`src/rtl/mux_pipe_n.sv`:
```
// mux_pipe_n: N:1 select mux with a single registered, valid/ready output stage.
// MODE=0 picks the channel named by sel; MODE=1 round-robins over valid channels.
// Data passes through unmodified; out_src records which channel produced it.
module mux_pipe_n #(
  parameter int WIDTH  = 5,
  parameter int NUM_IN = 4,
  parameter int SEL_W  = 2,
  parameter int MODE   = 0
) (
  input  logic                    clk,
  input  logic                    rst_n,
  input  logic [NUM_IN*WIDTH-1:0] in_data,
  input  logic [NUM_IN-1:0]       in_valid,
  output logic [NUM_IN-1:0]       in_ready,
  input  logic [SEL_W-1:0]        sel,
  output logic [WIDTH-1:0]        out_data,
  output logic [SEL_W-1:0]        out_src,
  output logic                    out_valid,
  input  logic                    out_ready
);

  localparam logic [SEL_W:0] LP_N   = (SEL_W+1)'(NUM_IN);
  localparam logic [SEL_W:0] LP_ONE = (SEL_W+1)'(1);

  logic [NUM_IN-1:0][WIDTH-1:0] w_ch;
  logic [NUM_IN-1:0]            w_pick_sel;
  logic [NUM_IN-1:0]            w_pick_rr;
  logic [NUM_IN-1:0]            w_pick;
  logic                         w_can_accept;
  logic                         w_gnt_vld;
  logic                         w_xfer;
  logic [SEL_W-1:0]             w_gnt_idx;
  logic [SEL_W-1:0]             w_rr_idx;
  logic                         w_rr_vld;
  logic [SEL_W:0]               w_scan_idx;
  logic [SEL_W:0]               w_ptr_inc;
  logic [SEL_W-1:0]             w_ptr_nxt;
  logic [WIDTH-1:0]             w_mux_data;

  logic [WIDTH-1:0]             r_out_data;
  logic [SEL_W-1:0]             r_out_src;
  logic                         r_out_valid;
  logic [SEL_W-1:0]             r_rr_ptr;

  assign w_ch = in_data;

  // Gating with rst_n keeps every in_ready low while reset is held.
  assign w_can_accept = rst_n & (~r_out_valid | out_ready);

  // Scan from the pointer upward (mod NUM_IN); iterating from the far end lets the
  // nearest valid channel overwrite the result last and win.
  always_comb begin
    w_rr_vld   = 1'b0;
    w_rr_idx   = '0;
    w_scan_idx = '0;
    for (int i = NUM_IN-1; i >= 0; i--) begin
      w_scan_idx = {1'b0, r_rr_ptr} + (SEL_W+1)'(i);
      if (w_scan_idx >= LP_N) w_scan_idx = w_scan_idx - LP_N;
      if (in_valid[w_scan_idx[SEL_W-1:0]]) begin
        w_rr_vld = 1'b1;
        w_rr_idx = w_scan_idx[SEL_W-1:0];
      end
    end
  end

  // One-hot candidate per channel. An out-of-range sel matches no lane, so it
  // yields neither a ready nor a grant.
  for (genvar k = 0; k < NUM_IN; k++) begin : g_lane
    assign w_pick_sel[k] = (sel == SEL_W'(k));
    assign w_pick_rr[k]  = w_rr_vld && (w_rr_idx == SEL_W'(k));
  end

  assign w_pick    = (MODE == 0) ? w_pick_sel : w_pick_rr;
  assign w_gnt_idx = (MODE == 0) ? sel : w_rr_idx;
  assign w_gnt_vld = |(w_pick & in_valid);
  assign w_xfer    = w_gnt_vld & w_can_accept;

  // In select mode the addressed channel sees ready even without valid.
  assign in_ready = {NUM_IN{w_can_accept}} & w_pick;

  // AND-OR mux keyed by the one-hot pick; never indexes past NUM_IN.
  always_comb begin
    w_mux_data = '0;
    for (int k = 0; k < NUM_IN; k++)
      if (w_pick[k]) w_mux_data = w_mux_data | w_ch[k];
  end

  assign w_ptr_inc = {1'b0, w_gnt_idx} + LP_ONE;
  assign w_ptr_nxt = (w_ptr_inc == LP_N) ? '0 : w_ptr_inc[SEL_W-1:0];

  // Output stage: refill on transfer, drop valid on a drain with no refill.
  always_ff @(posedge clk or negedge rst_n) begin
    if (!rst_n) begin
      r_out_data  <= '0;
      r_out_src   <= '0;
      r_out_valid <= 1'b0;
      r_rr_ptr    <= '0;
    end else if (w_xfer) begin
      r_out_data  <= w_mux_data;
      r_out_src   <= w_gnt_idx;
      r_out_valid <= 1'b1;
      if (MODE == 1) r_rr_ptr <= w_ptr_nxt;
    end else if (out_ready) begin
      r_out_valid <= 1'b0;
    end
  end

  assign out_data  = r_out_data;
  assign out_src   = r_out_src;
  assign out_valid = r_out_valid;

endmodule

```
`config.mk`:
```
export PLATFORM = ihp-sg13g2
export DESIGN_NAME = mux_pipe_n
export DESIGN_NICKNAME = d
export VERILOG_FILES = /design/src/rtl/mux_pipe_n.sv
export SDC_FILE = /design/constraint.sdc
export NUM_CORES = 1
export LEC_CHECK = 0
export ABC_AREA = 1
export BUFFER_PORTS_ARGS = -buffer_cell sg13g2_buf_2
export CAP_MARGIN = 20
export CORE_AREA = 25 25 88 91
export CTS_BUF_LIST = sg13g2_buf_2 sg13g2_buf_4 sg13g2_buf_8
export DETAILED_ROUTE_END_ITERATION = 10
export DIE_AREA = 0 0 113 116
export HOLD_SLACK_MARGIN = 0.12
export PLACE_DENSITY = 0.57
export SLEW_MARGIN = 40
export SYNTH_ARGS = -nofsm -noshare
export SYNTH_HDL_FRONTEND = slang
export SYNTH_SLANG_ARGS = --single-unit
```
`constraint.sdc`:
```
create_clock -name clk -period 1.1 [get_ports clk]
set_clock_uncertainty 0.2 [all_clocks]
set_input_delay 0.33 -clock clk [delete_from_list [all_inputs] [get_ports clk]]
set_output_delay 0.33 -clock clk [all_outputs]
set_load 0.05 [all_outputs]
```
Yosys cells after proc, flatten, opt, wreduce, memory -nomap -nowiden. Cells that the tools add are included.

Add/sub/neg operators: 0. Multiply operators: 0. Div/mod/pow operators: 0. Magnitude comparators: 0. Eq/ne operators: 3. Shift-type cells: 0. Mux-type cells: 6. Bitwise operators: 9. Reduce and logical (&&, ||, !) cells: 3.

Operators by type and width (number): $mux 5 (4); $or 5x5->5 (3); $and 4x4->4 (2); $eq 2x2->1 const B (2); $reduce_or 4->1 (1); $and 1x1->1 (2); $eq 2x1->1 const B (1); $logic_not 2->1 (1); $mux 1 (2); $reduce_bool 2->1 (1); $not 1->1 (1); $or 1x1->1 (1).

Bits in registers: 8. Latch bits: 0. Bits in writable memories: 0. Memory bits (read-only): 0. Word-level logic and storage cells: 24. Memories kept: 0.

Longest topological paths before layout. Gate-level depths: netlist (run 1).

Depth in word-level cells: 8. Depth in mapped cells: 9.

Worst setup path before layout (run 1). Ideal clock, no wire load.

Kind: input -> output. Start point: input sel[0]. End point: output in_ready[0]. Arrival: 0.892 ns. Data required time: 0.570 ns. Setup slack: -0.322 ns. Cell stages on the path: 3. Buffers on the path: 1. Cells stage by stage: buf_16 -> nor2_2 -> nor2b_1.

Cells in the longest elaborated chain, start to end: 2.

Ends and longest elaborated chain: start: declaration (RTL line 15) `input logic [SEL_W-1:0] sel,`; $logic_not 2->1 (RTL line 69) `assign w_pick_sel[k] = (sel == SEL_W'(k));`; $and 4x4->4 (RTL line 79) `assign in_ready = {NUM_IN{w_can_accept}} & w_pick;`; end: declaration (RTL line 14) `output logic [NUM_IN-1:0] in_ready,`.

Every way passes these cells.

Worst setup path after layout (run 1).
Start point: input out_ready. End point: output in_ready[1].

Cells in the longest elaborated chain, start to end: 3.

Ends and longest elaborated chain: start: declaration (RTL line 19) `input logic out_ready`; $or 1x1->1 (RTL line 48) `assign w_can_accept = rst_n & (~r_out_valid | out_ready);`; $and 1x1->1 (RTL line 48); $and 4x4->4 (RTL line 79).

Every way passes these cells.

==> out/qor.csv, run 1 <==
metric;value;unit
Syn Inst Count;86;
setup ws final;-137.7;ps
num rows;17;
Wirelength per Cell;23.24;um
GRT Total Usage;3.632;%
syn nets;115;
Metal3 Use GR;5.347;%
fin crit period;1238;ps
port bufs;40;
Hold Path Class;in -> reg;
Die W;113;um
simple-gate area share of the yosys netlist;41.36;%
Synth top area share;35.59;%
register-to-register setup slack;40;ps
endpoint type of the worst setup path;primary output;
Num CTS Buffers;3;
grt total ovfl;0;
Total Wirelength;3463;um
Metal2 Usage GRT;9.599;%
Leakage;141.6;nW
slowest CP cell;buf_8;
final instance area;1938;um2
PwrDens;552.3;nW/um2
number of fill cells;272;
XOR/XNOR share of the synthesized area;0;%
yosys warns;1;
clk root buf;buf_2;
Critical R2R Launch;out_valid$_DFFE_PN0P_;
largest stage delay on the critical path;100;ps
detailed-route via count;706;
first-iteration detailed-routing DRC count;19;
Yosys top cell by area;dfrbpq_1;
Reg-to-Reg End;out_data[1]$_DFFE_PN0P_;
top_reg_cell synth;dfrbpq_1;
kind of critical path;in -> out;
Metal4 usage in global routing;0;%
largest family of logic cells by synthesized area;simple AND/OR/NAND/NOR gates;
Yosys cell types;15;
total power;1.070;mW
synth cell count leaders;nand2_1 (30), dfrbpq_1 (8), nor2b_1 (8), inv_1 (7), nor2_1 (7);
max-slew violations;0;
WP data arrival;710;ps
multiplexer area fraction after synthesis;0;%
outcome;finished, violations left;
Hold EP;out_valid$_DFFE_PN0P_;
core area;4010;um2
synthesis-to-layout area growth;75.95;%
multi-input logic area;651.4;um2
worst-margin pin slew;215.0;ps
Syn Std Cell Area;1101;um2
Seq/Total Area, Yosys;35.59;%
Avg Cell Area, Syn;12.81;um2
clk buf depth;2;
failing checks;setup timing;
Die H;116;um
share of cells above drive strength 1;55.03;%
hold slack;179.5;ps
drt drc;0;
top post-synthesis cells by area;dfrbpq_1 (36%), nand2_1 (20%), buf_16 (8.2%), nor2b_1 (6.6%), a21oi_1 (4.9%);
WP data required;570;ps
vias in the first global route;826;
number of diodes;0;
DR pass1 iterations;4;
critical-path cell list;buf_16 > inv_8 > a21oi_2 > inv_4 > nor2_2 > buf_8;
CTS tree;built;
final setup fails;6;
global routing's busiest layer;Metal2;
Synth Register Bits;8;
unrepaired setup endpoints after global routing;yes;
CP max FO;4;
Reg clk slew, reported paths;50;ps
first-pass GRT wire length;5212;um
Max Cap Violations;0;
post-route insts no fill;149;
FMAX;808.0;MHz
Detail Route Antenna Nets;0;
register area;393.7;um2
initial core utilization;27.47;%
GPL Wtd Cong;0.5615;
clk sinks;8;
Die Area;13110;um2
max-fanout violation count;0;
tap cells;0;
top-count cell post-synth;nand2_1;
hold_sp;out_ready;
post-DP HPWL;2806;um
Peak VDD IR;3.557;mV
fin nets;180;
Via density;4.738;
placed cells;139;
relative slew slack;91.43;%
initial antenna violation count;0;
hold depth;3;
Post-DP Area;1530;um2
Clock Latency Late Sink;150;ps
IO Pins;41;
crit start category;primary input;
CTS HTree Levels;1;
post-synthesis compound-gate area fraction;10.69;%
crit share post-route;112.5;%
FF-to-FF path depth;5;
Hold Fails Final Rpt;0;
largest net degree at the start of global routing;9;
worst max path at each step:
stage | to | start | slack, ps
after floorplan | in_ready[0] | sel[0] | -200
after global placement | in_ready[1] | out_ready | -230
after detailed placement | in_ready[1] | out_ready | -230
after CTS | in_ready[1] | out_ready | -140
after global routing | in_ready[2] | out_ready | -180
final | in_ready[1] | out_ready | -140
layer usage:
layer   wire [um]  vias up
Metal1          -      406
Metal2       2043      296
Metal3       1404        4
Metal4         15        0
Metal5          0        -
repair_timing:
item | in CTS | in global routing
pin swaps | 10 | 5
setup buffers | 11 | 0
hold buffers | 7 | 0
gates resized for setup | 23 | 18
endpoints found under the hold margin | 7 | 0
endpoints found under the setup margin | 12 | 13
metrics by stage:
stage | utilization, % | setup TNS, ps | worst slack [ps]
after CTS | 46.20 | -580.7 | -140.5
after global routing | 48.33 | -1000 | -175.9
after global placement | 38.14 | -2102 | -225.8
after detailed placement | 38.14 | -2189 | -234.7
final | 48.33 | -548.0 | -137.7
after floorplan | - | -836.7 | -195.7
layout by cell type, fill, tap and decap left out:
cell           instances
buf_2                 41
nand2_1               20
nand2_2               14
buf_1                  8
nor2b_1                7
dlygate4sd3_1          7
dfrbpq_1               7
nor2_2                 6
buf_8                  6
a22oi_1                5
a21oi_2                3
nand3_1                3
inv_1                  3
nor2_1                 3
a21oi_1                3
buf_16                 3
inv_2                  2
inv_4                  2
nor2b_2                2
inv_8                  1
nor3_2                 1
o21ai_1                1
dfrbpq_2               1
worst max-delay path, delay by kind of cell:
family / cells / cell delay [ps]
buf+inv: 4 / 230
compound gates: 1 / 80
simple gates: 1 / 70
where the power goes:
group / internal [mW] / switching (mW)
Combinational: 0.222 / 0.243
Sequential: 0.478 / 0.0161
Clock: 0.0538 / 0.0575
Total: 0.754 / 0.316
state kept, by name, summed over array words and instances (netlist names):
register	flops
out_valid	1
out_src	2
out_data	5
cell type report:
cell class | instances | share of cell area [%]
Clock buffer | 3 | 1.404
Inverter | 8 | 3.652
Multi-Input combinational cell | 68 | 33.61
Sequential cell | 8 | 20.32
Timing Repair Buffer | 62 | 41.01
cell families after synthesis:
logic type	after synthesis
flops	8
buf+inv	10
compound gates	12
simple gates	56
Power figures use the tool's default switching activity.
==> run 2, diff against run 1 <==
--- a/config.mk
+++ b/config.mk
@@ -15,5 +15,5 @@
 export HOLD_SLACK_MARGIN = 0.12
 export PLACE_DENSITY = 0.57
-export SLEW_MARGIN = 40
+export SLEW_MARGIN = 25
 export SYNTH_ARGS = -nofsm -noshare
 export SYNTH_HDL_FRONTEND = slang
==> constraint.sdc (replaced) <==
create_clock -name clk -period 1.1 [get_ports clk]
set_clock_uncertainty 0.2 [all_clocks]
set_input_delay 0.22 -clock clk [delete_from_list [all_inputs] [get_ports clk]]
set_output_delay 0.22 -clock clk [all_outputs]
set_load 0.05 [all_outputs]
==> out/qor.csv, run 2 (synthesized netlist as in run 1, its figures left out) <==
metric;value;unit;change
Num CTS Buffers;3;;unchanged
delay-heaviest family, CP;flip-flops;;
Hold EP;out_data[2]$_DFFE_PN0P_;;
Die H;116;um;unchanged
IO Pins;41;;unchanged
initial antenna violation count;0;;unchanged
Hold Path Class;in -> reg;;
CP max FO;4;;unchanged
clk buf depth;2;;unchanged
Die Area;13110;um2;unchanged
DR pass1 iterations;4;;unchanged
CP bufs+invs;2;;-2
grt total ovfl;0;;unchanged
WP data required;680;ps;+110 ps
most frequent cells in the layout;buf_2 (43), nand2_1 (30), buf_1 (13), dlygate4sd3_1 (8);;
drt drc;0;;unchanged
vias in the first global route;802;;-2.9%
Reg clk slew, reported paths;50;ps;about the same
wl on Metal2;1833;um;-10%
Critical R2R Launch;out_valid$_DFFE_PN0P_;;
outcome;complete, no violations;;
first-pass GRT wire length;5356;um;+2.8%
hold depth;5;;+2
Detail Route Antenna Nets;0;;unchanged
Leakage;151.8;nW;+7.2%
share of cells above drive strength 1;40.79;%;-14 points
initial core utilization;27.47;%;unchanged
slowest CP cell;dfrbpq_2;;
fin nets;182;;+1.1%
max-slew violations;0;;unchanged
Reg-to-Reg End;out_data[3]$_DFFE_PN0P_;;
fin crit period;1082;ps;-155.2 ps
FF-to-FF path depth;5;;unchanged
CTS tree;built;;
Peak VDD IR;1.363;mV;-62%
Die W;113;um;unchanged
port bufs;40;;unchanged
hold slack;149.1;ps;-30.32 ps
setup ws final;17.51;ps;+155.2 ps
synthesis-to-layout area growth;58.65;%;
number of diodes;0;;unchanged
endpoint type of the worst setup path;primary output;;
register-to-register setup slack;100;ps;+60 ps
clk sinks;8;;unchanged
clk root buf;buf_2;;
Via density;4.803;;+1.4%
crit start category;flop;;
worst-margin pin slew;226.2;ps;+11.17 ps
largest net degree at the start of global routing;9;;unchanged
Max Cap Violations;0;;unchanged
critical-path cell list;a21oi_2 > inv_4 > nor2_2 > buf_8;;
commonest non-fill, non-tap cell in the layout;buf_2;;
FMAX;923.8;MHz;+14%
tap cells;0;;unchanged
hold_sp;in_data[12];;
first-iteration detailed-routing DRC count;39;;+20
GRT Total Usage;3.718;%;+0.086 points
relative slew slack;90.98;%;-0.45 points
Clock Latency Late Sink;150;ps;about the same
Hold Fails Final Rpt;0;;unchanged
Wirelength per Cell;21.71;um;-6.6%
crit share post-route;98.41;%;-14 points
CTS HTree Levels;1;;unchanged
num rows;17;;unchanged
Post-DP Area;1511;um2;-1.2%
max-fanout violation count;0;;unchanged
WP data arrival;660;ps;-50 ps
final setup fails;0;;-6
final instance area;1747;um2;-9.8%
largest stage delay on the critical path;200;ps;+100 ps
GPL Wtd Cong;0.5674;;+1.1%
core area;4010;um2;unchanged
unrepaired setup endpoints after global routing;yes;;
routed wl Metal4;47;um;+210%
detailed-route via count;730;;+3.4%
max reg flops;5;;unchanged
pre-CTS setup slack;-66.43;ps;+168.2 ps
Total Wirelength;3300;um;-4.7%
post-DP HPWL;2789;um;-0.59%
Metal3 wire len;1419;um;+1.1%
kind of critical path;reg -> out;;
PwrDens;597.4;nW/um2;+8.2%
TNS Setup;0;ps;+548.0 ps
run 2: cell count changes in the layout (fill, tap and decap cells not counted), moves of 3 or more:
cell | previous run | this run
buf_1 | 8 | 13
inv_1 | 3 | 6
nand2_2 | 14 | 4
nand2_1 | 20 | 30
buf_16 | 3 | 0
run 2: per-layer routing:
layer   GRT usage [%]  vias up  share of wire, %
Metal5              0        -                 0
Metal4              0        0               1.4
Metal3          5.795       11                43
Metal2          9.423      308                56
Metal1              -      411                 -
run 2: layout make-up:
cell class | instances | area [um2]
Timing Repair Buffer | 64 | 673.1
Sequential cell | 8 | 393.7
Clock buffer | 4 | 36.29
Multi-Input combinational cell | 68 | 593.3
Inverter | 8 | 50.80
Fill cell | 265 | 2263
run 2: where the power goes:
group,internal [mW],switching (mW),total [mW]
logic,0.187,0.228,0.415
registers,0.477,0.0169,0.494
clock network,0.0712,0.0634,0.135
total,0.736,0.308,1.04
run 2: how the worst max path moves through the flow:
stage / slack [ps] / cells after the start / to / start
3_5_place_dp: -70 / 8 / out_data[4]$_DFFE_PN0P_ / sel[0]
2_1_floorplan: 20 / 3 / in_ready[0] / sel[0]
3_3_place_gp: -40 / 8 / out_data[0]$_DFFE_PN0P_ / sel[0]
5_1_grt: -50 / 4 / in_ready[1] / out_valid$_DFFE_PN0P_
6_report: 20 / 4 / in_ready[1] / out_valid$_DFFE_PN0P_
4_1_cts: 2 / 4 / in_ready[1] / out_valid$_DFFE_PN0P_
run 2: what timing repair did:
action,in CTS,in global routing
gates cloned,0,0
hold endpoints to repair,8,0
hold buffers,8,0
endpoints found under the setup margin,4,4
resized for setup,8,1
pin swaps,2,0
setup buffers,1,0
run 2: worst min-delay path, delay by kind of cell:
kind / cells / cell delay (ps)
compound gates: 1 / 50
buf+inv: 1 / 50
simple gates: 3 / 120
run 2: metrics by stage:
stage	std cells	total power, mW	util, %
detailed placement	139	0.8325	37.69
finish	152	1.044	43.57
CTS	152	1.046	43.35
global route	152	1.105	43.57
floorplan	86	0.7167	-
global placement	139	0.8298	37.69
==> run 3, diff against run 2 <==
ABC_AREA = not set   (was 1)
PLACE_DENSITY = 0.53   (was 0.57)
==> out/qor.csv, run 3 <==
metric;value;unit;change
top post-synthesis cells by area;dfrbpq_1 (42%), mux4_1 (24%), mux2_1 (12%), buf_8 (5.0%), nor3_1 (3.9%);;
Metal3 Use GR;4.899;%;-0.90 points
Reg-to-Reg End;out_data[2]$_DFFE_PN0P_;;
top-count cell post-synth;dfrbpq_1;;
XOR/XNOR share of the synthesized area;0;%;unchanged
endpoint type of the worst setup path;primary output;;
Yosys cell types;14;;-1
grt total ovfl;0;;unchanged
Die H;116;um;unchanged
DR pass1 iterations;4;;unchanged
Peak VDD IR;1.406;mV;+3.2%
number of diodes;0;;unchanged
Reg clk slew, reported paths;50;ps;about the same
Metal2 Usage GRT;7.771;%;-1.7 points
vias in the first global route;577;;-28%
syn nets;70;;-39%
WP data required;680;ps;about the same
Max Cap Violations;0;;unchanged
initial core utilization;23.48;%;-4.0 points
WP data arrival;750;ps;+90 ps
max-slew violations;0;;unchanged
post-DP HPWL;2567;um;-8.0%
clk root buf;buf_2;;
Synth top area share;41.62;%;+6.0 points
placed cells;95;;-32%
share of cells above drive strength 1;55.00;%;+14 points
Wirelength per Cell;29.08;um;+34%
post-CTS setup buffers;0;;-1
Detail Route Antenna Nets;0;;unchanged
post-synthesis compound-gate area fraction;3.854;%;-6.8 points
clk sinks;8;;unchanged
Yosys top cell by area;dfrbpq_1;;
Metal4 usage in global routing;0;%;unchanged
simple-gate area share of the yosys netlist;10.98;%;-30 points
IO Pins;41;;unchanged
synthesis-to-layout area growth;66.47;%;
outcome;finished, violations left;;
detailed-route via count;480;;-34%
hold depth;1;;-4
total power;1.007;mW;-3.5%
num rows;17;;unchanged
final instance area;1568;um2;-10%
Post-DP Area;1452;um2;-4.0%
first-iteration detailed-routing DRC count;32;;-18%
Final Util;39.10;%;-4.5 points
hold_sp;out_data[3]$_DFFE_PN0P_;;
PwrDens;642.6;nW/um2;+7.6%
first-pass GRT wire length;4190;um;-22%
Metal3 wire len;1258;um;-11%
kind of critical path;reg -> out;;
drt drc;0;;unchanged
register-to-register setup slack;120;ps;+20 ps
synth cell count leaders;dfrbpq_1 (8), mux2_1 (6), mux4_1 (6), nor3_1 (4);;
crit share post-route;106.1;%;+7.7 points
max-fanout violation count;0;;unchanged
relative slew slack;92.25;%;+1.3 points
Critical R2R Launch;out_valid$_DFFE_PN0P_;;
fin crit period;1167;ps;+84.78 ps
number of fill cells;266;;+0.38%
Num CTS Buffers;3;;unchanged
FMAX;856.7;MHz;-7.3%
GPL Wtd Cong;0.5553;;-2.1%
post-route insts no fill;100;;-34%
Die Area;13110;um2;unchanged
Hold Fails Final Rpt;0;;unchanged
commonest non-fill, non-tap cell in the layout;buf_2;;
global routing's busiest layer;Metal2;;
tap cells;0;;unchanged
Hold Path Class;reg -> reg;;
Hold EP;out_data[3]$_DFFE_PN0P_;;
wl on Metal2;1619;um;-12%
Syn Std Cell Area;941.7;um2;-14%
crit start category;flop;;
Leakage;162.5;nW;+7.1%
core area;4010;um2;unchanged
CTS tree;built;;
register area;393.7;um2;unchanged
largest net degree at the start of global routing;9;;unchanged
multiplexer area fraction after synthesis;35.84;%;+36 points
max reg flops;5;;unchanged
Via density;4.800;;about the same
Clock Latency Late Sink;150;ps;about the same
fin nets;130;;-29%
most frequent cells in the layout;buf_2 (41), buf_1 (13), dfrbpq_1 (7), buf_8 (7);;
Die W;113;um;unchanged
Avg Cell Area, Syn;22.97;um2;+79%
worst-margin pin slew;194.3;ps;-31.84 ps
FF-to-FF path depth;5;;unchanged
largest family of logic cells by synthesized area;multiplexers;;
multi-input logic area;515.3;um2;-13%
initial antenna violation count;0;;unchanged
GRT Total Usage;3.100;%;-0.62 points
failing checks;setup timing;;
yosys warns;1;;unchanged
Total Wirelength;2908;um;-12%
port bufs;40;;unchanged
unrepaired setup endpoints after global routing;yes;;
Synth Register Bits;8;;unchanged
Seq/Total Area, Yosys;41.62;%;+6.0 points
CP max FO;5;;+1
Syn Inst Count;41;;-52%
clk buf depth;2;;unchanged
top_reg_cell synth;dfrbpq_1;;
final setup fails;4;;+4
hold slack;122.7;ps;-26.43 ps
CTS HTree Levels;1;;unchanged
setup ws final;-67.27;ps;-84.78 ps
routed wl Metal4;29;um;-38%
## run 3: final cells by class
type,count,share of cell area [%]
Timing Repair Buffer,58,39.00
Multi-Input combinational cell,28,32.87
Sequential cell,8,25.12
Clock buffer,4,2.315
Inverter,2,0.6944
## run 3: worst max path at each step
stage                              end  slack (ps)  cells past startpoint             startpoint
2_1_floorplan              in_ready[0]         -70                      3  out_valid$_DFFE_PN0P_
3_3_place_gp               in_ready[0]         -60                      5              out_ready
3_5_place_dp   out_data[2]$_DFFE_PN0P_         -90                      5                 sel[1]
4_1_cts                    in_ready[0]        -110                      4  out_valid$_DFFE_PN0P_
5_1_grt                    in_ready[0]        -130                      4  out_valid$_DFFE_PN0P_
6_report                   in_ready[0]         -70                      4  out_valid$_DFFE_PN0P_
## run 3: repair_timing
action,4_1_cts,5_1_grt
gates resized for setup,8,1
endpoints found under the setup margin,4,4
pin swaps,2,2
hold buffers,1,0
hold endpoints to repair,1,0
## run 3: per-stage QoR
step                      setup TNS, ps  worst slack [ps]
after floorplan                  -224.0            -70.32
after global placement           -527.4            -64.79
after detailed placement         -639.8            -85.89
after CTS                        -366.0            -106.0
after global routing             -440.4            -132.2
final                            -177.1            -67.27
## run 3: power by group
part	switching (mW)	internal [mW]
Combinational	0.207	0.166
Sequential	0.0214	0.477
Clock	0.0642	0.0712
## run 3: cell families (layout without fill, tap and decap cells)
family                 count (synthesis)  after routing
DFF                                    8              8
muxes                                 12             12
and+or+nand+nor                       12             12
AOI/OAI and AO/OA                      4              4
buffers and inverters                  5             64
## run 3: worst max-delay path, stage by stage, from the launching register on
cell	delay, ps
dfrbpq_2	190
nand2b_2	40
nand2_2	100
nor3_2	140
buf_8	120
## run 3: per-layer routing
layer	share of wire (%)	up-vias
Metal1	-	288
Metal2	56	188
Metal3	43	4
Metal4	1.0	0
Metal5	0	-
